### src/rtl/exec_unit_mc.sv
// -----------------------------------------------------------------------------
// exec_unit_mc
// Multi-cycle execute stage. Accepts one decoded instruction per valid/ready
// handshake and executes an ALU, move/shift, load/store or branch operation.
// Results come back as a registered writeback bundle, registered CPSR flags and
// a branch resolution. Load/store use a request/acknowledge memory port, so the
// memory may take any number of cycles, bounded by an optional timeout.
//
// Ports
//   clk, rst_n                 clock, asynchronous active-low reset
//   in_valid / in_ready        instruction handshake (ready only while idle)
//   first_ld, special_enc,     decoded instruction class and opcode fields
//   second_ld, alu_oc, b_cond
//   dest_reg, op1, op2,        destination index, operands, immediate,
//   imm, offset, pc            branch offset and instruction address
//   out_valid                  one-cycle result strobe
//   wb_en, wb_sel, wb_reg,     register writeback bundle (qualified by
//   wb_data                    out_valid; wb_sel 0 = ALU, 1 = memory)
//   flags                      CPSR {N,C,Z,V}
//   br_taken, br_target        branch resolution (qualified by out_valid)
//   mem_req, mem_we, mem_addr, data-memory request side
//   mem_wdata
//   mem_rdata, mem_ack         data-memory response side
//   mem_err                    sticky memory-timeout flag
// -----------------------------------------------------------------------------
module exec_unit_mc #(
    parameter int DATA_W      = 32,
    parameter int IMM_W       = 16,
    parameter int REG_AW      = 3,
    parameter int MEM_TIMEOUT = 255
) (
    input  logic              clk,
    input  logic              rst_n,
    input  logic              in_valid,
    output logic              in_ready,
    input  logic [1:0]        first_ld,
    input  logic              special_enc,
    input  logic [3:0]        second_ld,
    input  logic [2:0]        alu_oc,
    input  logic [3:0]        b_cond,
    input  logic [REG_AW-1:0] dest_reg,
    input  logic [DATA_W-1:0] op1,
    input  logic [DATA_W-1:0] op2,
    input  logic [IMM_W-1:0]  imm,
    input  logic [IMM_W-1:0]  offset,
    input  logic [DATA_W-1:0] pc,
    output logic              out_valid,
    output logic              wb_en,
    output logic              wb_sel,
    output logic [REG_AW-1:0] wb_reg,
    output logic [DATA_W-1:0] wb_data,
    output logic [3:0]        flags,
    output logic              br_taken,
    output logic [DATA_W-1:0] br_target,
    output logic              mem_req,
    output logic              mem_we,
    output logic [DATA_W-1:0] mem_addr,
    output logic [DATA_W-1:0] mem_wdata,
    input  logic [DATA_W-1:0] mem_rdata,
    input  logic              mem_ack,
    output logic              mem_err
);

    typedef enum logic [1:0] {
        ST_IDLE = 2'd0,
        ST_MEM  = 2'd1,
        ST_RESP = 2'd2
    } state_e;

    localparam logic [1:0] CLS_MOVE   = 2'b00;
    localparam logic [1:0] CLS_MEM    = 2'b10;
    localparam logic [1:0] CLS_BRANCH = 2'b11;
    localparam logic [3:0] MEM_LOAD   = 4'b0000;
    localparam logic [3:0] MEM_STORE  = 4'b0001;

    localparam logic [2:0] OP_ADD = 3'b001;
    localparam logic [2:0] OP_SUB = 3'b010;

    localparam int TMR_W = (MEM_TIMEOUT > 1) ? $clog2(MEM_TIMEOUT) : 1;

    // Masks for the immediate field placed in the low or high end of a word.
    localparam logic [DATA_W-1:0] LO_MASK = DATA_W'({IMM_W{1'b1}});
    localparam logic [DATA_W-1:0] HI_MASK = LO_MASK << (DATA_W - IMM_W);

    function automatic logic [DATA_W-1:0] sext(input logic [IMM_W-1:0] v);
        return DATA_W'($signed(v));
    endfunction

    // Condition evaluation against {N,C,Z,V}.
    function automatic logic cond_pass(input logic [3:0] c, input logic [3:0] f);
        logic n, cf, z, v, hi, ge, gt;
        n  = f[3];
        cf = f[2];
        z  = f[1];
        v  = f[0];
        hi = cf & ~z;
        ge = (n == v);
        gt = ~z & ge;
        case (c)
            4'h0:    return z;
            4'h1:    return ~z;
            4'h2:    return cf;
            4'h3:    return ~cf;
            4'h4:    return n;
            4'h5:    return ~n;
            4'h6:    return v;
            4'h7:    return ~v;
            4'h8:    return hi;
            4'h9:    return ~hi;
            4'hA:    return ge;
            4'hB:    return ~ge;
            4'hC:    return gt;
            4'hD:    return ~gt;
            4'hE:    return 1'b1;
            default: return 1'b0;
        endcase
    endfunction

    state_e              state_q, state_d;
    logic                in_ready_q, in_ready_d;
    logic                wb_en_q, wb_en_d;
    logic                wb_sel_q, wb_sel_d;
    logic [REG_AW-1:0]   wb_reg_q, wb_reg_d;
    logic [DATA_W-1:0]   wb_data_q, wb_data_d;
    logic [3:0]          flags_q, flags_d;
    logic                br_taken_q, br_taken_d;
    logic [DATA_W-1:0]   br_target_q, br_target_d;
    logic                mem_we_q, mem_we_d;
    logic [DATA_W-1:0]   mem_addr_q, mem_addr_d;
    logic [DATA_W-1:0]   mem_wdata_q, mem_wdata_d;
    logic                mem_err_q, mem_err_d;
    logic [TMR_W-1:0]    timer_q, timer_d;

    // ---------------------------------------------------------------- ALU
    logic [DATA_W-1:0] alu_b;
    logic [DATA_W:0]   alu_wide;
    logic [DATA_W-1:0] alu_res;
    logic              alu_ok, alu_c, alu_v;
    logic [3:0]        alu_flags;

    // NOTE: every signal written here gets a default before the case, so no
    // path leaves it unassigned and no latch is inferred.
    always_comb begin
        alu_b    = first_ld[0] ? op2 : sext(imm);
        alu_wide = '0;
        alu_ok   = 1'b1;
        alu_c    = 1'b0;
        alu_v    = 1'b0;
        case (alu_oc)
            OP_ADD:  alu_wide = {1'b0, op1} + {1'b0, alu_b};
            OP_SUB:  alu_wide = {1'b0, op1} + {1'b0, ~alu_b} + (DATA_W+1)'(1);
            3'b011:  alu_wide = {1'b0, op1 & alu_b};
            3'b100:  alu_wide = {1'b0, op1 | alu_b};
            3'b101:  alu_wide = {1'b0, op1 ^ alu_b};
            3'b110:  alu_wide = {1'b0, ~op1};
            default: alu_ok = 1'b0;
        endcase
        alu_res = alu_wide[DATA_W-1:0];
        // Carry is the bit above the word; for SUB it reads as "no borrow".
        // Overflow: operands of the effective addition share a sign that
        // the result does not.
        if (alu_oc == OP_ADD) begin
            alu_c = alu_wide[DATA_W];
            alu_v = (op1[DATA_W-1] == alu_b[DATA_W-1]) &&
                    (alu_res[DATA_W-1] != op1[DATA_W-1]);
        end else if (alu_oc == OP_SUB) begin
            alu_c = alu_wide[DATA_W];
            alu_v = (op1[DATA_W-1] != alu_b[DATA_W-1]) &&
                    (alu_res[DATA_W-1] != op1[DATA_W-1]);
        end
        alu_flags = {alu_res[DATA_W-1], alu_c, (alu_res == '0), alu_v};
    end

    // ---------------------------------------------------------- move/shift
    logic [DATA_W-1:0] mv_res;
    logic              mv_ok;
    logic              shamt_big;
    logic [DATA_W-1:0] imm_z;

    always_comb begin
        imm_z     = DATA_W'(imm);
        shamt_big = (int'(imm) >= DATA_W);
        mv_ok     = 1'b1;
        mv_res    = '0;
        case (alu_oc)
            3'b000:  mv_res = (op1 & ~LO_MASK) | imm_z;
            3'b001:  mv_res = (op1 & ~HI_MASK) | (imm_z << (DATA_W - IMM_W));
            3'b010:  mv_res = '0;
            3'b011:  mv_res = '1;
            3'b100:  mv_res = shamt_big ? '0 : (op1 << imm);
            3'b101:  mv_res = shamt_big ? '0 : (op1 >> imm);
            default: mv_ok = 1'b0;
        endcase
    end

    // ------------------------------------------------------ next state
    logic timeout;
    assign timeout = (MEM_TIMEOUT != 0) && (timer_q == TMR_W'(MEM_TIMEOUT - 1));

    always_comb begin
        state_d     = state_q;
        wb_en_d     = wb_en_q;
        wb_sel_d    = wb_sel_q;
        wb_reg_d    = wb_reg_q;
        wb_data_d   = wb_data_q;
        flags_d     = flags_q;
        br_taken_d  = br_taken_q;
        br_target_d = br_target_q;
        mem_we_d    = mem_we_q;
        mem_addr_d  = mem_addr_q;
        mem_wdata_d = mem_wdata_q;
        mem_err_d   = mem_err_q;
        timer_d     = timer_q;

        case (state_q)
            ST_IDLE: begin
                if (in_valid && in_ready_q) begin
                    wb_reg_d    = dest_reg;
                    wb_en_d     = 1'b0;
                    wb_sel_d    = 1'b0;
                    br_taken_d  = 1'b0;
                    br_target_d = pc + sext(offset);
                    timer_d     = '0;
                    state_d     = ST_RESP;
                    if (first_ld == CLS_MEM) begin
                        wb_sel_d = 1'b1;
                        if (second_ld == MEM_LOAD) begin
                            mem_we_d   = 1'b0;
                            mem_addr_d = op1 + sext(imm);
                            state_d    = ST_MEM;
                        end else if (second_ld == MEM_STORE) begin
                            mem_we_d    = 1'b1;
                            mem_addr_d  = op2 + sext(imm);
                            mem_wdata_d = op1;
                            state_d     = ST_MEM;
                        end
                    end else if (first_ld == CLS_BRANCH) begin
                        // Flags as they stand at acceptance decide the branch.
                        br_taken_d = cond_pass(b_cond, flags_q);
                    end else if (special_enc) begin
                        wb_data_d = alu_res;
                        wb_en_d   = alu_ok;
                        if (second_ld[3] && alu_ok) flags_d = alu_flags;
                    end else if (first_ld == CLS_MOVE) begin
                        wb_data_d = mv_res;
                        wb_en_d   = mv_ok;
                    end
                end
            end
            ST_MEM: begin
                // An ack in the last allowed cycle still completes normally.
                if (mem_ack) begin
                    state_d = ST_RESP;
                    if (!mem_we_q) begin
                        wb_data_d = mem_rdata;
                        wb_en_d   = 1'b1;
                    end
                end else if (timeout) begin
                    state_d   = ST_RESP;
                    mem_err_d = 1'b1;
                    wb_en_d   = 1'b0;
                end else begin
                    timer_d = timer_q + TMR_W'(1);
                end
            end
            ST_RESP: state_d = ST_IDLE;
            default: state_d = ST_IDLE;
        endcase
    end

    assign in_ready_d = (state_d == ST_IDLE);

    // NOTE: state registers use non-blocking assignments so every flop
    // samples the pre-edge value of its inputs, independent of block order.
    always_ff @(posedge clk or negedge rst_n) begin
        if (!rst_n) begin
            state_q     <= ST_IDLE;
            in_ready_q  <= 1'b0;
            wb_en_q     <= 1'b0;
            wb_sel_q    <= 1'b0;
            wb_reg_q    <= '0;
            wb_data_q   <= '0;
            flags_q     <= '0;
            br_taken_q  <= 1'b0;
            br_target_q <= '0;
            mem_we_q    <= 1'b0;
            mem_addr_q  <= '0;
            mem_wdata_q <= '0;
            mem_err_q   <= 1'b0;
            timer_q     <= '0;
        end else begin
            state_q     <= state_d;
            in_ready_q  <= in_ready_d;
            wb_en_q     <= wb_en_d;
            wb_sel_q    <= wb_sel_d;
            wb_reg_q    <= wb_reg_d;
            wb_data_q   <= wb_data_d;
            flags_q     <= flags_d;
            br_taken_q  <= br_taken_d;
            br_target_q <= br_target_d;
            mem_we_q    <= mem_we_d;
            mem_addr_q  <= mem_addr_d;
            mem_wdata_q <= mem_wdata_d;
            mem_err_q   <= mem_err_d;
            timer_q     <= timer_d;
        end
    end

    // Strobes decode straight from the state register, so an asynchronous
    // reset drops mem_req and out_valid immediately.
    assign out_valid = (state_q == ST_RESP);
    assign mem_req   = (state_q == ST_MEM);
    assign in_ready  = in_ready_q;
    assign wb_en     = wb_en_q;
    assign wb_sel    = wb_sel_q;
    assign wb_reg    = wb_reg_q;
    assign wb_data   = wb_data_q;
    assign flags     = flags_q;
    assign br_taken  = br_taken_q;
    assign br_target = br_target_q;
    assign mem_we    = mem_we_q;
    assign mem_addr  = mem_addr_q;
    assign mem_wdata = mem_wdata_q;
    assign mem_err   = mem_err_q;

endmodule

### config.mk
export PLATFORM = asap7
export DESIGN_NAME = exec_unit_mc
export DESIGN_NICKNAME = d
export VERILOG_FILES = /design/src/rtl/exec_unit_mc.sv
export SDC_FILE = /design/constraint.sdc
export NUM_CORES = 1
export LEC_CHECK = 0
export ABC_AREA = 1
export BUFFER_PORTS_ARGS = -buffer_cell BUFx2_ASAP7_75t_R
export CAP_MARGIN = 5
export CORE_ASPECT_RATIO = 0.5
export CORE_MARGIN = 1
export CORE_UTILIZATION = 35
export CORNER = BC
export CTS_BUF_LIST = BUFx16f_ASAP7_75t_R
export DETAILED_ROUTE_END_ITERATION = 10
export PLACE_DENSITY = 0.65
export SLEW_MARGIN = 5
export SYNTH_ARGS = -nofsm -noshare
export SYNTH_HDL_FRONTEND = slang
export SYNTH_SLANG_ARGS = --single-unit
### constraint.sdc
# times in ps, capacitances in fF
create_clock -name clk -period 380 [get_ports clk]
set_input_delay 19 -clock clk [delete_from_list [all_inputs] [get_ports clk]]
set_output_delay 19 -clock clk [all_outputs]
set_load 5 [all_outputs]
==> results.cfg, run 1 <==
[floorplan]
fp.dieH_um = 25.3
start_util_pct = 35.2
row_count = 86
fp.dieW_um = 48.6
core_area_sq_mm = 0.00108
pin_count = 324
design.die.area_sq_mm = 0.00123

[critical_path]
cpLargestDelayFamily = buffers and inverters
worstReg2RegStart = state_q[0]
cp.required_ps = 412
slowest_stage = DFFASRHQNx1
crit_arrival_ps = 370
cp_num_buf_inv = 3
critPathLaunch = state_q[0]
cp-start-kind = register
path_cells = NAND2x1, NOR2x2, INVx1, AOI21x1, AO21x1, NOR2x2, INVx1, AND2x2, BUFx3, OA21x2, OAI21x1, NAND2x1
path_class = register to register
max_stage_delay_ps = 54
path_max_fanout = 32
crit_path_end_kind = register

[synth]
ys_seq_elements = 151
synthArstFlopShare_pct = 100
ys.flop_type = DFFASRHQNx1
syn_area_per_cell_sq_um = 0.109
yosysSeqAreaShare_pct = 15.0
synthTopCellsByArea = DFFASRHQNx1, OAI21x1, NOR2x1, AOI21x1, NAND2x1
synth.distinct_cells = 50
yosysTopAreaCell = DFFASRHQNx1
syn_inst = 3508
synth.top_cell.area_share_pct = 15.0
yosysWarnings = 1
syn_area_sq_um = 381

[sta]
fin_crit_ps = 338
final.setup.worst_slack_ps = 41.6
finalClockSkew_ps = 12.6
tightestPinTransition_ps = 219
fin_setup_tns_ps = 0
finalHoldViolCount = 0
fin_crit_sh_pct = 89.0
drv_slew = 0
timing.fmax_mhz = 2960
relSlewSlack_pct = 31.5
rsz0062_at_grt = false
setup_viol = 0

[clock_network]
clockBufferDepth = 2
clk_root_buffer_cell = BUFx16f
clk_pin_slew_ps = 13
numCtsBuffers = 17
cts_tree = done
htree_levels = 4
clock_sinks = 151
insertion_delay_ps = 57

[pwr]
combPwrFrac_pct = 57.2
powerDensity_mw_per_mm2 = 9070
swShare_pct = 47.2
ir_worst_vdd_v = 0.00562
seq_power_share_pct = 22.8
p_clk_share_pct = 20.0
leakagePower_nw = 260
p_int_mw = 2.05
switching_power_mw = 1.84

[detailed_routing]
drc = 0
vias = 34000
route.m4.wl_mm = 1.59
wire_per_inst_um = 2.89
vias_per_cell = 7.91
m3WireLength_mm = 6.23
ant_nets = 0
dr.first_iter.drc_count = 602
drt-total-wl_mm = 12.4
drt_pass1_iterations = 4
wl_m2_mm = 3.86

[placement]
gp_congestion = 0.668
dpl_cell_area_sq_um = 409
place_ws_ps = 9.06
dp_hpwl_mm = 10.2
io_buffers = 323

[global_routing]
top_usage_layer = M3
grt_pass1_wl_mm = 18.0
grt_util_m2_pct = 24.3
grt_pass1_vias = 30600
grt_overflow = 0
grt_max_degree = 66
grt.total_usage_pct = 11.9
use_m4_pct = 3.86
m3_usage_pct = 25.3

[finish]
area_delta_synth_final_pct = 12.7
final_cell_area_sq_um = 429
antennaDiodeCount = 0
final_layout_size_suffix_gt1_share_pct = 30.3
nets = 4249

[min_path]
hold_start = offset[1]
min_path_type = input pin to register

[outcome]
status = completed

[job]
maxCapViolations = 0
## layout by cell type (no fill, tap or decap), types with 12 or more instances in the layout
cell,Yosys,final
INVx1,500,498
BUFx2,145,484
NOR2x1,411,409
OAI21x1,370,370
NAND2x1,367,367
AOI21x1,307,307
AO21x1,288,288
AND2x2,192,192
DFFASRHQNx1,151,151
TIEHIx1,1,151
OA21x2,145,145
AND3x1,103,103
XOR2x2,80,80
NAND2x2,78,78
BUFx3,14,72
NAND3x1,43,43
AOI221x1,38,38
NOR2x2,32,34
OR2x2,22,22
INVx2,18,21
XNOR2x2,21,21
AO221x1,20,20
BUFx16f,0,17
NOR3x1,16,16
AO32x1,16,16
MAJx2,15,15
AOI211x1,12,12
BUFx6f,5,12
## cell usage after synthesis, types with 5 or more instances
master         n
INVx3          5
NOR3x1        16
XNOR2x2       21
NAND2x1      367
OA21x2       145
OAI22x1       11
AOI221x1      38
AOI21x1      307
AO32x1        16
AND3x1       103
AOI211x1      12
AND2x2       192
XOR2x2        80
OR2x2         22
AO21x1       288
MAJx2         15
BUFx12f       10
OAI21x1      370
BUFx6f         5
AOI22x1       10
INVx1        500
OA211x2        8
NOR2x1       411
BUFx2        145
NAND2x2       78
INVx2         18
AO221x1       20
NAND3x1       43
NAND3x2        6
DFFASRHQNx1  151
OR3x1          9
BUFx3         14
NOR2x2        32
## cell type report
| class | count | area [sq um] |
|---|---|---|
| Tap cell | 216 | 6.30 |
| Timing Repair Buffer | 568 | 43.3 |
| Tie cell | 151 | 6.60 |
| Multi-Input combinational cell | 2651 | 284 |
| Inverter | 524 | 23.5 |
| Clock buffer | 17 | 5.45 |
| Fill cell | 5446 | 653 |
| Clock inverter | 15 | 2.60 |
| Sequential cell | 151 | 57.2 |
## worst register-to-register path, delay by kind of cell, from the launching register on
| kind | cells | stage delay [ps] |
|---|---|---|
| flip-flops | 1 | 54 |
| AO/OA/AOI/OAI | 4 | 77 |
| buffers and inverters | 3 | 95 |
| AND/OR/NAND/NOR | 5 | 87 |
## final timing paths
| path | endpoint | slack (ps) | cells past startpoint |
|---|---|---|---|
| max | wb_data[9] | 42 | 12 |
| min | br_target[1] | 5 | 4 |
| min in group asynchronous | br_target[9] | 5 | 4 |
| min reg2reg | br_target[31] | 38 | 1 |
| max in group asynchronous | mem_wdata[3] | 278 | 5 |
| max reg2reg | wb_data[9] | 42 | 12 |
## power by group through the flow
stage                     registers, mW  logic, mW  clock network, mW
after CTS                         0.887       2.22              0.791
after detailed placement          0.896       2.17                  0
after global routing              0.895       2.30              0.810
after floorplan                   0.881       1.71                  0
after global placement            0.895       2.16                  0
final                             0.888       2.23              0.779
## per-stage QoR
step | cells | util (%) | power, mW | hold WS [ps]
2_1_floorplan | 3658 | - | 2.59 | 2.10
3_3_place_gp | 4099 | 37.8 | 3.05 | 33.8
3_5_place_dp | 4099 | 37.8 | 3.06 | 34.0
4_1_cts | 4292 | 39.6 | 3.90 | 0.0122
5_1_grt | 4293 | 39.7 | 4.01 | 4.07
6_report | 4293 | 39.7 | 3.89 | 4.77
## repair_timing
action	in CTS	in global routing
gates resized for setup	0	0
setup buffers	0	0
hold buffers	161	1
endpoints found under the hold margin	110	6
## cells by family after synthesis
logic type               after synthesis  share of synthesized area, %
buffers and inverters                705                          10.3
XOR/XNOR                             107                          4.53
AO/OA/AOI/OAI                       1234                          36.4
flip-flops                           151                          15.0
other                                  1                        0.0115
adder cells (fa/ha/maj)               19                         0.732
AND/OR/NAND/NOR                     1291                          32.9
## metal layers
layer / vias to the layer above / share of wire (%)
M1: 12400 / -
M2: 18500 / 31
M3: 2557 / 50
M4: 500 / 13
M5: 10 / 5.9
M6: 4 / 0.048
M7: - / 0.064
Power figures use the tool's default switching activity.
==> inputs of run 2 (changes only) <==
Settings changed: ABC_AREA 1 to not set.
==> results.cfg, run 2 <==
[critical_path]
cpLargestDelayFamily = simple AND/OR/NAND/NOR gates
reg2reg_slack_ps = 65
max_stage_delay_ps = 37
cp-start-kind = input pin
cp_num_buf_inv = 3
reg2reg_depth = 8
cp.required_ps = 427
slowest_stage = AO21x1
path_max_fanout = 24
path_class = input pin to register
crit_arrival_ps = 407
worstReg2RegStart = state_q[1]
worst_r2r_endpoint = wb_data[23]
crit_path_end_kind = register
path_cells = BUFx2, INVx2, BUFx3, AO21x1, XNOR2x2, AND4x1, AND4x1, AO221x1, AO21x1, XNOR2x2, AO221x1, OR4x1, OR5x1, OR3x1, OAI21x1

[sta]
finalClockSkew_ps = 15.6
drv_slew = 0
relSlewSlack_pct = 51.3
fin_crit_sh_pct = 94.7
timing.fmax_mhz = 2780
tightestPinTransition_ps = 156
whs_ps = 1.84
fin_setup_tns_ps = 0
setup_viol = 0
rsz0062_at_grt = false
fin_crit_ps = 360
finalHoldViolCount = 0

[placement]
gp_congestion = 0.708
dp_cells = 3793
dp_hpwl_mm = 10.3
io_buffers = 323

[global_routing]
grt_pass1_wl_mm = 18.1
grt_pass1_vias = 29100
grt_overflow = 0
grt_max_degree = 87
grt.total_usage_pct = 13.3

[synth]
yosysTopAreaCell = DFFASRHQNx1
syn_area_sq_um = 344
synth.distinct_cells = 45
syn_area_per_cell_sq_um = 0.114
yosysWarnings = 1
synth_commonest_cells = AO21x1, AND2x2, INVx1, BUFx2, OA21x2
synthTopCellsByArea = DFFASRHQNx1, AO21x1, AND2x2, XNOR2x2, BUFx2
synthArstFlopShare_pct = 100
post-synth-top-count-cell = AO21x1
ys.flop_type = DFFASRHQNx1
synth.top_cell.area_share_pct = 16.6
syn_inst = 3027
ys_seq_elements = 151
yosysSeqAreaShare_pct = 16.6

[clock_network]
htree_levels = 4
clock_sinks = 151
clockBufferDepth = 2
cts.repair.resized = 0
clk_root_buffer_cell = BUFx16f
numCtsBuffers = 17
cts_tree = done
insertion_delay_ps = 67
clk_pin_slew_ps = 12

[min_path]
min_path_type = input pin to asynchronous set/reset pin

[floorplan]
fp.dieW_um = 46.4
pin_count = 324
core_area_sq_um = 970
fp.dieH_um = 24.2
row_count = 81
start_util_pct = 35.5
design.die.area_sq_mm = 0.00112

[finish]
multiInputGateArea_sq_um = 258
mostFrequentLayoutCell = BUFx2
area_delta_synth_final_pct = 19.2
antennaDiodeCount = 0
nets = 3922
fin_util_pct = 42.4
final_layout_size_suffix_gt1_share_pct = 48.0
layout_common_cells = BUFx2, AO21x1, BUFx3
fill_cells = 4891
regArea_sq_um = 57.2
final_cells = 3953

[pwr]
powerDensity_mw_per_mm2 = 9660
report.power.total_mw = 3.97
leakagePower_nw = 266
ir_worst_vdd_v = 0.00666

[detailed_routing]
wl_m2_mm = 4.15
drc = 0
route.m4.wl_mm = 2.29
drt_pass1_iterations = 5
drt-total-wl_mm = 12.9
vias = 34400
dr.first_iter.drc_count = 1047
ant_nets = 0
m3WireLength_mm = 5.77
wire_per_inst_um = 3.27
vias_per_cell = 8.71

[job]
maxCapViolations = 0

[outcome]
status = completed
[run 2: cell count changes after synthesis, moves of 72 or more]
cell | previous run | this run
BUFx2 | 145 | 234
AO21x1 | 288 | 408
AO221x1 | 20 | 92
OAI21x1 | 370 | 65
NAND2x1 | 367 | 160
NOR2x1 | 411 | 128
AOI21x1 | 307 | 92
XNOR2x2 | 21 | 135
NAND2x2 | 78 | 0
INVx1 | 500 | 244
OA211x2 | 8 | 111
AND2x2 | 192 | 306
OR3x1 | 9 | 123
[run 2: worst max path at each step]
stage	start	end	slack, ps	cells after the start
after CTS	first_ld[0]	flags[1]	31	17
after floorplan	first_ld[0]	flags[1]	-2	19
after global placement	first_ld[0]	flags[1]	-26	17
after global routing	first_ld[0]	flags[1]	22	15
after detailed placement	first_ld[0]	flags[1]	-25	17
final	first_ld[0]	flags[1]	20	15
[run 2: worst register-to-register path, stage delays in order (launching register included)]
cell and delay [ps]:
DFFASRHQNx1 61, AND4x1 22, BUFx3 28, OA211x2 53
NOR2x1 58, BUFx3 38, AOI21x1 9, BUFx2 19
AOI22x1 10
[run 2: logic make-up (layout without fill, tap and decap cells)]
kind of cell	count (synthesis)	after routing	synth area share (%)
simple gates	1010	1010	26.5
xor+xnor	192	192	8.94
flops	151	151	16.6
compound gates	1091	1091	36.0
other cells	1	151	0.0127
buf+inv	493	1066	8.45
fa+ha+maj	89	89	3.47
[run 2: layout make-up]
| cell class | instances | area share (%) |
|---|---|---|
| Clock buffer | 17 | 1.33 |
| Clock inverter | 15 | 0.554 |
| Inverter | 247 | 2.66 |
| Multi-Input combinational cell | 2382 | 62.9 |
| Sequential cell | 151 | 13.9 |
| Tap cell | 203 | 1.44 |
| Tie cell | 151 | 1.61 |
| Timing Repair Buffer | 787 | 15.6 |
[run 2: timing repair]
item,in CTS,in global routing
hold endpoints to repair,99,12
setup buffers,0,0
hold buffers,116,12
[run 2: report_power, final]
group / total, mW / leakage [nW] / switching [mW] / internal, mW
Sequential: 0.860 / 17.8 / 0.0974 / 0.762
Clock: 0.785 / 6.68 / 0.337 / 0.448
Combinational: 2.32 / 241 / 1.23 / 1.09
Total: 3.97 / 266 / 1.67 / 2.30
[run 2: per-layer routing]
metal  global-route usage [%]  up-vias  share of wire, %
M4                       6.38      623                18
M2                       29.4    18300                32
M1                          -    12000                 -
M3                       25.3     3477                45
M6                          0        2             0.085
M7                          0        -                 0
M5                       4.34       15               5.4
[run 2: through the flow]
step,cell area (sq um),worst slack [ps]
after floorplan,351,-1.99
after global placement,394,-25.6
after detailed placement,394,-25.1
after CTS,410,30.9
after global routing,411,21.9
final,411,20.0
==> inputs of run 3 (changes only) <==
==> constraint.sdc (replaced) <==
# times in ps, capacitances in fF
create_clock -name clk -period 380 [get_ports clk]
set_input_delay 38 -clock clk [delete_from_list [all_inputs] [get_ports clk]]
set_output_delay 38 -clock clk [all_outputs]
set_load 5 [all_outputs]
==> results.cfg, run 3 (synthesized netlist as in run 2, its figures left out) <==
[detailed_routing]
dr.first_iter.drc_count = 934
ant_nets = 0
drt-total-wl_mm = 13.0
wire_per_inst_um = 3.28
vias_per_cell = 8.65
vias = 34200
drc = 0
drt_pass1_iterations = 4

[critical_path]
cp-start-kind = input pin
critPathLaunch = first_ld[0]
cp.required_ps = 411
path_max_fanout = 6
crit_end = flags[1]
worstReg2RegStart = state_q[1]
crit_path_end_kind = register
crit_arrival_ps = 412
worst_r2r_endpoint = flags[1]
reg2reg_depth = 10
reg2reg_slack_ps = 52
path_class = input pin to register

[clock_network]
clock_sinks = 151
numCtsBuffers = 17
htree_levels = 4
clockBufferDepth = 2
clk_pin_slew_ps = 12
cts_tree = done
clk_root_buffer_cell = BUFx16f
insertion_delay_ps = 55

[sta]
relSlewSlack_pct = 21.0
finalClockSkew_ps = 9.09
fin_crit_ps = 381
rsz0062_at_grt = false
tightestPinTransition_ps = 253
timing.fmax_mhz = 2620
fin_crit_sh_pct = 100
final.setup.worst_slack_ps = -1.19
setup_viol = 1
drv_slew = 0
finalHoldViolCount = 0

[floorplan]
fp.dieW_um = 46.4
pin_count = 324
design.die.area_sq_mm = 0.00112
row_count = 81
core_area_sq_um = 970
start_util_pct = 35.5
fp.dieH_um = 24.2

[outcome]
status = complete, but fails checks
violations = setup timing

[finish]
mostFrequentLayoutCell = BUFx3
layout_common_cells = BUFx3, AO21x1, BUFx2
final_layout_size_suffix_gt1_share_pct = 48.1
fill_cells = 4954
regArea_sq_um = 57.2
area_delta_synth_final_pct = 20.0
antennaDiodeCount = 0
multiInputGateArea_sq_um = 258
final_cell_area_sq_um = 413
nets = 3924

[pwr]
powerDensity_mw_per_mm2 = 9650
leakagePower_nw = 271
report.power.total_mw = 3.99
ir_worst_vdd_v = 0.00614

[job]
maxCapViolations = 0

[global_routing]
grt_pass1_wl_mm = 18.2
grt_pass1_vias = 29500
grt_max_degree = 87
grt_overflow = 0
grt.total_usage_pct = 13.4

[placement]
io_buffers = 323
gp_congestion = 0.703
dp_hpwl_mm = 10.6
dpl_cell_area_sq_um = 405

[min_path]
min_path_type = input pin to register
[run 3: cell type report]
| class | instances | share of cell area [%] |
|---|---|---|
| Multi-Input combinational cell | 2382 | 62.5 |
| Timing Repair Buffer | 789 | 16.1 |
| Sequential cell | 151 | 13.9 |
| Inverter | 247 | 2.65 |
| Tie cell | 151 | 1.60 |
| Tap cell | 203 | 1.43 |
| Clock buffer | 17 | 1.32 |
| Clock inverter | 15 | 0.543 |
[run 3: worst min-delay path by stage]
stage / startpoint / to / depth (start not counted)
floorplan: rst_n / br_taken / 0
global placement: mem_addr[0] / mem_addr[0] / 1
detailed placement: mem_addr[0] / mem_addr[0] / 1
CTS: op1[19] / mem_wdata[19] / 2
global route: mem_rdata[11] / wb_data[11] / 3
finish: mem_rdata[11] / wb_data[11] / 3
[run 3: report_power, final]
group          total [mW]  switching (mW)  internal (mW)
Combinational        2.35            1.23           1.11
Clock               0.780           0.341          0.439
Sequential          0.860          0.0977          0.763
Total                3.99            1.67           2.32
[run 3: worst max-delay path, cell delays in order]
cell and delay (ps):
BUFx3 16, AND2x4 19, AO21x2 21, AND2x4 16, FAx1 25, INVx1 13
MAJx2 24, MAJx2 20, AO221x1 22, AO21x1 18, OR3x1 20, OR5x1 35
OR4x1 30, OR4x1 28, OR5x1 30, OR3x1 25, OAI21x1 7
[run 3: timing repair]
action / CTS / global route
setup buffers: 0 / 1
setup endpoints to repair: 0 / 1
resized for setup: 0 / 1
endpoints found under the hold margin: 21 / 0
hold buffers: 11 / 0
[run 3: routing by layer]
| layer | track usage [%] | share of wire, % | vias up | routed length [um] |
|---|---|---|---|---|
| M1 | - | - | 12000 | - |
| M2 | 28.9 | 32 | 18400 | 4180 |
| M3 | 24.9 | 44 | 3153 | 5690 |
| M4 | 6.80 | 17 | 627 | 2180 |
| M5 | 5.77 | 7.0 | 18 | 909 |
| M6 | 0.210 | 0.21 | 4 | 27 |
| M7 | 0 | 0 | - | 0 |
[run 3: stage by stage]
stage | instances | setup WS, ps | hold WS (ps) | TNS (ps) | utilization, %
CTS | 3954 | 6.93 | 0.620 | 0 | 42.6
global route | 3955 | 1.09 | 2.32 | 0 | 42.6
finish | 3955 | -1.19 | 4.90 | -1.19 | 42.6
detailed placement | 3911 | -43.1 | 38.4 | -489 | 41.7
floorplan | 3177 | -16.6 | 21.1 | -17.8 | -
global placement | 3911 | -39.6 | 38.3 | -402 | 41.7
